--- src/rtl/alu_mc_if.sv ---
// rtl/alu_mc_if.sv - operand/result handshake bundle for the multi-cycle ALU
interface alu_mc_if #(
  parameter int WIDTH = 32
);
  logic             flush;
  logic             in_valid;
  logic             in_ready;
  logic [4:0]       opcode;
  logic [WIDTH-1:0] operator_1;
  logic [WIDTH-1:0] operator_2;
  logic             out_valid;
  logic             out_ready;
  logic [WIDTH-1:0] answer;
  logic             err;
  logic             busy;

  modport master (
    output flush, in_valid, opcode, operator_1, operator_2, out_ready,
    input  in_ready, out_valid, answer, err, busy
  );

  modport slave (
    input  flush, in_valid, opcode, operator_1, operator_2, out_ready,
    output in_ready, out_valid, answer, err, busy
  );
endinterface

--- src/rtl/alu_mc.sv ---
// rtl/alu_mc.sv - multi-cycle integer ALU (shift-add MUL, restoring DIV under ALU_MC_DIV_EN)
module alu_mc #(
  parameter int WIDTH = 32
) (
  input logic    clk,
  input logic    rst,
  alu_mc_if.slave bus
);
  localparam int SHAMT_W = $clog2(WIDTH);

  localparam logic [4:0] OP_ADD    = 5'h00;
  localparam logic [4:0] OP_SUB    = 5'h01;
  localparam logic [4:0] OP_MUL    = 5'h02;
  localparam logic [4:0] OP_MULH   = 5'h03;
  localparam logic [4:0] OP_MULHSU = 5'h04;
  localparam logic [4:0] OP_MULHU  = 5'h05;
  localparam logic [4:0] OP_DIV    = 5'h06;
  localparam logic [4:0] OP_DIVU   = 5'h07;
  localparam logic [4:0] OP_REM    = 5'h08;
  localparam logic [4:0] OP_REMU   = 5'h09;
  localparam logic [4:0] OP_AND    = 5'h0A;
  localparam logic [4:0] OP_OR     = 5'h0B;
  localparam logic [4:0] OP_XOR    = 5'h0C;
  localparam logic [4:0] OP_NOR    = 5'h0D;
  localparam logic [4:0] OP_SLL    = 5'h0E;
  localparam logic [4:0] OP_SRL    = 5'h0F;
  localparam logic [4:0] OP_SRA    = 5'h10;
  localparam logic [4:0] OP_SLT    = 5'h11;
  localparam logic [4:0] OP_SLTU   = 5'h12;

  typedef enum logic [1:0] {S_IDLE, S_CALC, S_DONE} state_t;

  state_t               r_state;
  logic                 r_in_ready;
  logic                 r_out_valid;
  logic                 r_busy;
  logic                 r_err;
  logic [WIDTH-1:0]     r_answer;
  logic [4:0]           r_op;
  logic [SHAMT_W-1:0]   r_cnt;
  // MUL: {partial product high, multiplier}; DIV: {remainder, quotient}
  logic [2*WIDTH-1:0]   r_prod;
  // MUL: multiplicand magnitude; DIV: divisor magnitude
  logic [WIDTH-1:0]     r_opnd;
  // MUL: product sign; DIV: quotient sign
  logic                 r_neg;
`ifdef ALU_MC_DIV_EN
  logic                 r_rneg;
  logic                 r_div0;
  logic [WIDTH-1:0]     r_a_orig;
`endif

  logic                 w_accept;
  logic                 w_is_mul;
  logic                 w_is_div;
  logic                 w_illegal;
  logic [WIDTH-1:0]     w_simple;
  logic                 w_a_signed;
  logic                 w_b_signed;
  logic                 w_a_neg;
  logic                 w_b_neg;
  logic [WIDTH-1:0]     w_a_mag;
  logic [WIDTH-1:0]     w_b_mag;
  logic [WIDTH:0]       w_mul_sum;
  logic [2*WIDTH-1:0]   w_mul_next;
  logic [2*WIDTH-1:0]   w_mul_fin;
  logic [2*WIDTH-1:0]   w_iter_next;
  logic [WIDTH-1:0]     w_calc_res;
  logic                 w_last;
`ifdef ALU_MC_DIV_EN
  logic [WIDTH:0]       w_div_shift;
  logic [WIDTH:0]       w_div_diff;
  logic [2*WIDTH-1:0]   w_div_next;
  logic [WIDTH-1:0]     w_quo;
  logic [WIDTH-1:0]     w_rem;
`endif

  assign w_accept      = bus.in_valid & r_in_ready;
  assign w_last        = (r_cnt == SHAMT_W'(WIDTH - 1));

  assign bus.in_ready  = r_in_ready;
  assign bus.out_valid = r_out_valid;
  assign bus.answer    = r_answer;
  assign bus.err       = r_err;
  assign bus.busy      = r_busy;

  // Decode the incoming opcode: class, legality and single-cycle result
  always_comb begin
    w_simple   = '0;
    w_illegal  = 1'b0;
    w_is_mul   = 1'b0;
    w_is_div   = 1'b0;
    w_a_signed = 1'b0;
    w_b_signed = 1'b0;
    case (bus.opcode)
      OP_ADD:    w_simple = bus.operator_1 + bus.operator_2;
      OP_SUB:    w_simple = bus.operator_1 - bus.operator_2;
      OP_MUL, OP_MULHU: w_is_mul = 1'b1;
      OP_MULH:   begin w_is_mul = 1'b1; w_a_signed = 1'b1; w_b_signed = 1'b1; end
      OP_MULHSU: begin w_is_mul = 1'b1; w_a_signed = 1'b1; end
`ifdef ALU_MC_DIV_EN
      OP_DIV, OP_REM: begin w_is_div = 1'b1; w_a_signed = 1'b1; w_b_signed = 1'b1; end
      OP_DIVU, OP_REMU: w_is_div = 1'b1;
`endif
      OP_AND:    w_simple = bus.operator_1 & bus.operator_2;
      OP_OR:     w_simple = bus.operator_1 | bus.operator_2;
      OP_XOR:    w_simple = bus.operator_1 ^ bus.operator_2;
      OP_NOR:    w_simple = ~(bus.operator_1 | bus.operator_2);
      OP_SLL:    w_simple = bus.operator_1 << bus.operator_2[SHAMT_W-1:0];
      OP_SRL:    w_simple = bus.operator_1 >> bus.operator_2[SHAMT_W-1:0];
      OP_SRA:    w_simple = $signed(bus.operator_1) >>> bus.operator_2[SHAMT_W-1:0];
      OP_SLT:    w_simple = {{(WIDTH-1){1'b0}}, $signed(bus.operator_1) < $signed(bus.operator_2)};
      OP_SLTU:   w_simple = {{(WIDTH-1){1'b0}}, bus.operator_1 < bus.operator_2};
      default:   w_illegal = 1'b1;
    endcase
  end

  // Operand magnitudes for the iterative units
  always_comb begin
    w_a_neg = w_a_signed & bus.operator_1[WIDTH-1];
    w_b_neg = w_b_signed & bus.operator_2[WIDTH-1];
    w_a_mag = w_a_neg ? -bus.operator_1 : bus.operator_1;
    w_b_mag = w_b_neg ? -bus.operator_2 : bus.operator_2;
  end

  // One shift-add step: add multiplicand on multiplier LSB, shift right
  always_comb begin
    w_mul_sum  = {1'b0, r_prod[2*WIDTH-1:WIDTH]} + (r_prod[0] ? {1'b0, r_opnd} : {(WIDTH+1){1'b0}});
    w_mul_next = {w_mul_sum, r_prod[WIDTH-1:1]};
    w_mul_fin  = r_neg ? -w_mul_next : w_mul_next;
  end

`ifdef ALU_MC_DIV_EN
  // One restoring-division step: shift in next dividend bit, subtract if it fits
  always_comb begin
    w_div_shift = {r_prod[2*WIDTH-1:WIDTH], r_prod[WIDTH-1]};
    w_div_diff  = w_div_shift - {1'b0, r_opnd};
    if (w_div_diff[WIDTH])
      w_div_next = {w_div_shift[WIDTH-1:0], r_prod[WIDTH-2:0], 1'b0};
    else
      w_div_next = {w_div_diff[WIDTH-1:0], r_prod[WIDTH-2:0], 1'b1};
    w_quo = r_div0 ? {WIDTH{1'b1}} : (r_neg ? -w_div_next[WIDTH-1:0] : w_div_next[WIDTH-1:0]);
    w_rem = r_div0 ? r_a_orig : (r_rneg ? -w_div_next[2*WIDTH-1:WIDTH] : w_div_next[2*WIDTH-1:WIDTH]);
  end
`endif

  // Select the next iteration state and the final result from the last step
  always_comb begin
    w_iter_next = w_mul_next;
    w_calc_res  = '0;
    case (r_op)
      OP_MUL:                       w_calc_res = w_mul_fin[WIDTH-1:0];
      OP_MULH, OP_MULHSU, OP_MULHU: w_calc_res = w_mul_fin[2*WIDTH-1:WIDTH];
`ifdef ALU_MC_DIV_EN
      OP_DIV, OP_DIVU: begin w_iter_next = w_div_next; w_calc_res = w_quo; end
      OP_REM, OP_REMU: begin w_iter_next = w_div_next; w_calc_res = w_rem; end
`endif
      default: ;
    endcase
  end

  // Control FSM with registered handshake outputs; flush outranks everything
  always_ff @(posedge clk or posedge rst) begin
    if (rst) begin
      r_state     <= S_IDLE;
      r_in_ready  <= 1'b1;
      r_out_valid <= 1'b0;
      r_busy      <= 1'b0;
      r_err       <= 1'b0;
      r_answer    <= '0;
      r_op        <= '0;
      r_cnt       <= '0;
      r_prod      <= '0;
      r_opnd      <= '0;
      r_neg       <= 1'b0;
`ifdef ALU_MC_DIV_EN
      r_rneg      <= 1'b0;
      r_div0      <= 1'b0;
      r_a_orig    <= '0;
`endif
    end else if (bus.flush) begin
      r_state     <= S_IDLE;
      r_in_ready  <= 1'b1;
      r_out_valid <= 1'b0;
      r_busy      <= 1'b0;
    end else begin
      case (r_state)
        S_IDLE: begin
          if (w_accept) begin
            r_op       <= bus.opcode;
            r_in_ready <= 1'b0;
            r_busy     <= 1'b1;
            r_cnt      <= '0;
            r_neg      <= w_a_neg ^ w_b_neg;
            if (w_is_mul) begin
              r_state <= S_CALC;
              r_prod  <= {{WIDTH{1'b0}}, w_b_mag};
              r_opnd  <= w_a_mag;
            end else if (w_is_div) begin
              r_state <= S_CALC;
              r_prod  <= {{WIDTH{1'b0}}, w_a_mag};
              r_opnd  <= w_b_mag;
            end else begin
              r_state     <= S_DONE;
              r_answer    <= w_simple;
              r_err       <= w_illegal;
              r_out_valid <= 1'b1;
            end
`ifdef ALU_MC_DIV_EN
            r_rneg   <= w_a_neg;
            r_div0   <= (bus.operator_2 == '0);
            r_a_orig <= bus.operator_1;
`endif
          end
        end
        S_CALC: begin
          r_cnt  <= r_cnt + 1'b1;
          r_prod <= w_iter_next;
          if (w_last) begin
            r_state     <= S_DONE;
            r_answer    <= w_calc_res;
            r_err       <= 1'b0;
            r_out_valid <= 1'b1;
          end
        end
        S_DONE: begin
          if (bus.out_ready) begin
            r_state     <= S_IDLE;
            r_out_valid <= 1'b0;
            r_in_ready  <= 1'b1;
            r_busy      <= 1'b0;
          end
        end
        default: r_state <= S_IDLE;
      endcase
    end
  end
endmodule

--- src/flat_wrapper.sv ---
// flat-port wrapper written by rule: the top's interface ports become plain ports
module alu_mc_flat 
#(
  parameter int WIDTH = 32
)
  (clk, rst, bus_flush, bus_in_valid, bus_opcode, bus_operator_1, bus_operator_2, bus_out_ready, bus_in_ready, bus_out_valid, bus_answer, bus_err, bus_busy);
  alu_mc_if #(.WIDTH(WIDTH)) bus_i ();
  input logic clk;
  input logic rst;
  input wire logic [$bits(bus_i.flush)-1:0] bus_flush;
  input wire logic [$bits(bus_i.in_valid)-1:0] bus_in_valid;
  input wire logic [$bits(bus_i.opcode)-1:0] bus_opcode;
  input wire logic [$bits(bus_i.operator_1)-1:0] bus_operator_1;
  input wire logic [$bits(bus_i.operator_2)-1:0] bus_operator_2;
  input wire logic [$bits(bus_i.out_ready)-1:0] bus_out_ready;
  output wire logic [$bits(bus_i.in_ready)-1:0] bus_in_ready;
  output wire logic [$bits(bus_i.out_valid)-1:0] bus_out_valid;
  output wire logic [$bits(bus_i.answer)-1:0] bus_answer;
  output wire logic [$bits(bus_i.err)-1:0] bus_err;
  output wire logic [$bits(bus_i.busy)-1:0] bus_busy;
  assign bus_i.flush = bus_flush;
  assign bus_i.in_valid = bus_in_valid;
  assign bus_i.opcode = bus_opcode;
  assign bus_i.operator_1 = bus_operator_1;
  assign bus_i.operator_2 = bus_operator_2;
  assign bus_i.out_ready = bus_out_ready;
  assign bus_in_ready = bus_i.in_ready;
  assign bus_out_valid = bus_i.out_valid;
  assign bus_answer = bus_i.answer;
  assign bus_err = bus_i.err;
  assign bus_busy = bus_i.busy;
  alu_mc #(.WIDTH(WIDTH)) u_core (.clk(clk), .rst(rst), .bus(bus_i));
endmodule
--- config.mk ---
export PLATFORM = ihp-sg13g2
export DESIGN_NAME = alu_mc_flat
export DESIGN_NICKNAME = d
export VERILOG_FILES = /design/src/rtl/alu_mc_if.sv /design/src/rtl/alu_mc.sv /design/src/flat_wrapper.sv
export SDC_FILE = /design/constraint.sdc
export NUM_CORES = 1
export LEC_CHECK = 0
export ABC_AREA = 1
export BUFFER_PORTS_ARGS = -buffer_cell sg13g2_buf_2
export CAP_MARGIN = 20
export CORE_MARGIN = 20
export CORE_UTILIZATION = 30
export DETAILED_ROUTE_END_ITERATION = 12
export PLACE_DENSITY_LB_ADDON = 0.08
export SLEW_MARGIN = 20
export SYNTH_ARGS = -nofsm -noshare
export SYNTH_HDL_FRONTEND = slang
export SYNTH_SLANG_ARGS = --single-unit
--- constraint.sdc ---
create_clock -name clk -period 6.2 [get_ports clk]
set_input_delay 0.62 -clock clk [delete_from_list [all_inputs] [get_ports clk]]
set_output_delay 0.62 -clock clk [all_outputs]
set_load 0.05 [all_outputs]
**Yosys cells after proc, flatten, opt, wreduce, memory -nomap -nowiden**

Index checks and enable logic that the tools add are counted.

- Eq/ne operators: 29
- Add/sub/neg operators: 7
- $lt $le $gt $ge: 2
- Bitwise gates (word level): 9
- Multiplexer cells: 43
- Shifts and indexed selects: 3
- Reduce and logical (&&, ||, !) cells: 17

Operators by type and width:

| cell | number |
|---|---|
| 32-bit case mux with 11 select lines | 1 |
| 32-bit two-way mux | 7 |
| 64-bit two-way mux | 3 |
| 32-bit case mux with 2 select lines | 2 |
| 64-bit case mux with 2 select lines | 1 |
| 32-bit < comparator | 2 |
| 32-bit negator | 2 |
| 64-bit negator | 1 |
| 32-bit by 33-bit adder with 33-bit output | 1 |
| 32-bit adder | 1 |
| 32-bit bitwise AND | 1 |
| 32-bit inverter | 1 |
| 32-bit OR | 1 |
| 32-bit by 5-bit << shifter with 32-bit output | 1 |
| 32-bit by 5-bit right shift with 32-bit output | 1 |
| 32-bit by 5-bit >>> shifter with 32-bit output | 1 |
| 32-bit subtractor | 1 |
| 32-bit bitwise XOR | 1 |
| 5-bit by 4-bit == test with 1-bit output (second input constant) | 6 |
| 5-bit by 2-bit == test with 1-bit output (second input constant) | 4 |
| 5-bit by 3-bit == test with 1-bit output (second input constant) | 4 |
| 5-bit == test (second input constant) | 4 |
| 1-bit two-way mux | 17 |
| 15-bit OR reduction | 1 |
| 28 further kinds | 45 |

- Bits in registers: 145
- Output and inout bits: 36
- Input bits: 74

**Depth between registers and ports, before layout**

- Depth in word-level cells: 7
- Gate-level depth with buffers: 42
- Gate-level depth less buffers: 41

**Worst setup path before layout**

Ideal clock, no wire load.

- Kind: input -> register
- Start: in bus_operator_2[1]
- End: reg u_core.r_prod[30]
- Buffers on the path: 2
- Required time: 6.076 ns
- Cell stages on the path: 29
- Arrival: 3.237 ns
- Library setup time: 0.124 ns
- Slack: 2.839 ns
- Cells stage by stage: buf_1 > buf_4 > nor2_1 > nand2_1 > nor2_1 > inv_1 > nor3_1 > nand3_1 > nor2_1 > nand2_1 > nor2_1 > nand3_1 > nor2_1 > nand2_1 > nor2_1 > nand3_1 > nor2_1 > nand2_1 > nor2_1 > nand2_1 > nor2_1 > nand3_1 > nor2_1 > nand2_1 > o21ai_1 > o21ai_1 > xnor2_1 > o21ai_1 > o21ai_1

- Word-level cells in the longest chain between the ends: 5

RTL lines:

| item | RTL line | RTL |
|---|---|---|
| start, declared | flat_wrapper.sv:14 | `input wire logic [$bits(bus_i.operator_2)-1:0] bus_operator_2;` |
| 32-bit negator | alu_mc.sv:123 | `w_b_mag = w_b_neg ? -bus.operator_2 : bus.operator_2;` |
| 32-bit two-way mux | alu_mc.sv:123 |  |
| 64-bit two-way mux | alu_mc.sv:195 | `if (w_is_mul) begin` |
| 64-bit two-way mux | alu_mc.sv:189 | `if (w_accept) begin` |
| 64-bit case mux with 2 select lines | alu_mc.sv:187 | `case (r_state)` |
| end signal, assigned | alu_mc.sv:197 | `r_prod <= {{WIDTH{1'b0}}, w_b_mag};` |
| end signal, assigned | alu_mc.sv:201 | `r_prod <= {{WIDTH{1'b0}}, w_a_mag};` |
| end signal, assigned | alu_mc.sv:218 | `r_prod <= w_iter_next;` |
| end, declared | alu_mc.sv:42 | `logic [2*WIDTH-1:0] r_prod;` |

No other way between the ends. The select of a mux whose other input is x is not followed.
A chain may end at the register's enable or synchronous reset.

**Final worst setup path**

- Start: reg u_core.r_prod[1]
- End: reg u_core.r_answer[29] (netlist: u_core.bus.answer[29])

- Word-level cells in the longest chain between the ends: 5

RTL lines:

| item | RTL line | RTL |
|---|---|---|
| 64-bit negator | alu_mc.sv:130 | `w_mul_fin = r_neg ? -w_mul_next : w_mul_next;` |
| 64-bit two-way mux | alu_mc.sv:130 |  |
| 32-bit case mux with 2 select lines | alu_mc.sv:151 | `case (r_op)` |
| 32-bit two-way mux | alu_mc.sv:219 | `if (w_last) begin` |
| 32-bit case mux with 2 select lines | alu_mc.sv:187 |  |
| end signal, assigned | alu_mc.sv:205 | `r_answer <= w_simple;` |
| end signal, assigned | alu_mc.sv:221 | `r_answer <= w_calc_res;` |
| end, declared | alu_mc.sv:38 | `logic [WIDTH-1:0] r_answer;` |

No other way between the ends. The select of a mux whose other input is x is not followed.

==> summary.txt <==
max-slew violations -> 0
Area growth, synth to finish -> 10.0%
Die Span Y -> 366 um
Post-CTS Setup Inserts -> 0
H-Tree Depth -> 5
Iter 0 DRT Violations -> 1359
detailed-route DRC error count -> 0
drt wl/cell -> 33.5 um
post-synth top area cell -> dfrbpq_1
Worst setup SP type -> register
Fillers -> 7417
setup slack at placement -> 1970 ps
outcome -> finished with violations
Synth top area share -> 22.3%
row count -> 85
Clk Latency, worst-skew pair -> 320 ps
CP Class -> register to register
pin count of the biggest net entering global routing -> 17
Area contributors post-synth -> dfrbpq_1, nand2_1, a21oi_1
CTS Buffer Depth -> 3
number of port buffers -> 109
Detail Route Antenna Nets -> 0
Cells after DPL -> 3190
Critical Path RT -> 6390 ps
Yosys warnings -> 1
n_diodes -> 0
Finished Layout Cells -> 3254
Post-CTS Hold Fix Bufs -> 0
CTS Buf Count -> 49
clock share of power -> 29.7%
slowest CP cell -> nand4_1
Comb pwr share -> 34.2%
Synth cell types -> 30
Reg power frac -> 36.1%
Core Box Area -> 0.104 mm2
clock skew -> 28.6 ps
DRT Wirelength -> 109000 um
Post-synth top cells -> nand2_1, inv_1, a21oi_1
first-pass iteration count of the detailed router -> 6
worst hold path class -> register to register
Top Usage Layer GRT -> Metal2
Syn Area/Cell -> 10.3 um2
All-Layer GR Usage -> 10.4%
first-pass GRT wire length -> 156000 um
via/cell ratio -> 6.43
grt ovf -> 0
Rel. slew slack -> 76.5%
via count of the first global-routing pass -> 20600
Fin. Hold Viols -> 0
Reg clk slew, reported paths -> 20 ps
worst reg-to-reg setup slack -> 2010 ps
Final Cell Area -> 0.0350 mm2
Placer Congestion -> 0.519
clk sink count -> 145
initial antenna violation count -> 0
RSZ-0062 raised after global routing -> no
Seq cells post-synth -> 145
fin crit period -> 4190 ps
Metal4 GRT Util -> 0.570%
area of placed instances -> 0.0327 mm2
f_max -> 0.239 GHz
failing checks -> fanout limit
grt Metal2 use -> 24.1%
die width -> 366 um
Leakage Power -> 4410 nW
worst IR drop on VDD -> 3830 uV
clock root cell -> buf_16
Post-Route Setup TNS -> 0 ps
GRT Metal3 Usage -> 17.7%
die area -> 0.134 mm2
Final Setup Violations -> 0
Pwr Density -> 152 mW/mm2
post-synthesis sequential area ratio -> 22.3%
post-synthesis cell count -> 3088
Crit Path Max Fanout -> 6
sw frac -> 34.3%
DR vias -> 20900
Worst path max stage delay -> 280 ps
max-fanout violation count -> 1
share of cells above drive strength 1 -> 5.56%
initial core utilization -> 30.4%
detailed placement HPWL -> 93900 um
post-cts resize count -> 0
Post-synth top flop -> dfrbpq_1
top-count cell post-synth -> nand2_1
Int Pwr -> 3.49 mW
max_cap viols -> 0
fin crit share -> 67.6%
fin worst setup slack -> 2010 ps
Top Ports -> 110
CTS tree -> built
# Taps -> 0
Crit path top cell by count -> nor2_2
final net count -> 3315
Syn Nets -> 3162
Sw Pwr -> 1.82 mW
synthesized cell area -> 0.0318 mm2
CP Capture Type -> register
CP arrival -> 4380 ps
actual slew at the worst max-slew pin -> 590 ps
through the flow:
stage | hold slack [ps] | power (mW) | util [%]
after floorplan | 262 | 3.20 | -
after global placement | 273 | 3.72 | 31.3
after detailed placement | 274 | 3.73 | 31.3
after CTS | 279 | 5.33 | 33.5
after global routing | 299 | 5.63 | 33.5
final | 277 | 5.31 | 33.5
critical path: cells and delay by family (launching register included):
family	cells	cell delay (ps)
buffers and inverters	1	50
flip-flops	1	210
AO/OA/AOI/OAI	1	80
XOR/XNOR	1	110
AND/OR/NAND/NOR	26	3650
logic make-up after synthesis:
| kind of cell | Yosys count | share of synthesized area (%) |
|---|---|---|
| simple gates | 1396 | 35.8 |
| compound gates | 773 | 22.7 |
| buf+inv | 636 | 12.4 |
| flops | 145 | 22.3 |
| xor+xnor | 99 | 4.52 |
| mux | 39 | 2.23 |
state kept, by name (all words and copies together), names as in the netlist:
signal / flops
u_core.r_cnt: 5
u_core.bus.in_ready: 1
u_core.bus.busy: 1
u_core.bus.err: 1
u_core.r_prod: 64
u_core.bus.out_valid: 1
u_core.bus.answer: 32
u_core.r_neg: 1
u_core.r_state: 2
u_core.r_op: 5
u_core.r_opnd: 32
cells in the final DEF, fill, tap and decap left out, drive strengths merged:
| cell type | n |
|---|---|
| and2 | 17 |
| nand3 | 206 |
| nor2 | 367 |
| a21oi | 385 |
| mux2 | 39 |
| buf | 380 |
| and3 | 19 |
| a221oi | 24 |
| o21ai | 329 |
| dfrbpq | 145 |
| a22oi | 26 |
| nand3b | 29 |
| nor2b | 15 |
| a21o | 9 |
| nor3 | 85 |
| nand2 | 538 |
| nor4 | 13 |
| inv | 422 |
| xnor2 | 88 |
| nand2b | 70 |
| nand4 | 37 |
| xor2 | 11 |
layer usage:
metal	vias to the layer above	routed length, um
Metal5	-	65
Metal4	8	6160
Metal3	695	51300
Metal2	9718	51400
Metal1	10500	-
power groups by stage:
stage	Clock [mW]	Combinational [mW]	Sequential [mW]
floorplan	0	1.24	1.96
global placement	0	1.80	1.92
detailed placement	0	1.80	1.93
CTS	1.59	1.81	1.92
global route	1.65	2.03	1.95
finish	1.58	1.82	1.92
area by class of cell:
type	instances	area, um2	share of cell area (%)
clock buffer	49	2220	6.36
clock inverter	15	81.6	0.233
multi-input combinational	2307	20700	59.3
timing repair buffer	331	2600	7.44
sequential	145	7100	20.3
inverter	407	2220	6.34
path summary, 6_finish.rpt:
check,from,to,cells after the start
min in group asynchronous,rst,u_core.bus.answer[25],2
max,u_core.r_prod[1],u_core.bus.answer[29],29
min reg2reg,u_core.r_cnt[3],u_core.r_cnt[3],2
max in group asynchronous,rst,u_core.r_prod[42],7
min,u_core.r_cnt[3],u_core.r_cnt[3],2
max reg2reg,u_core.r_prod[1],u_core.bus.answer[29],29
No activity file was read; power rests on OpenSTA's default activity.
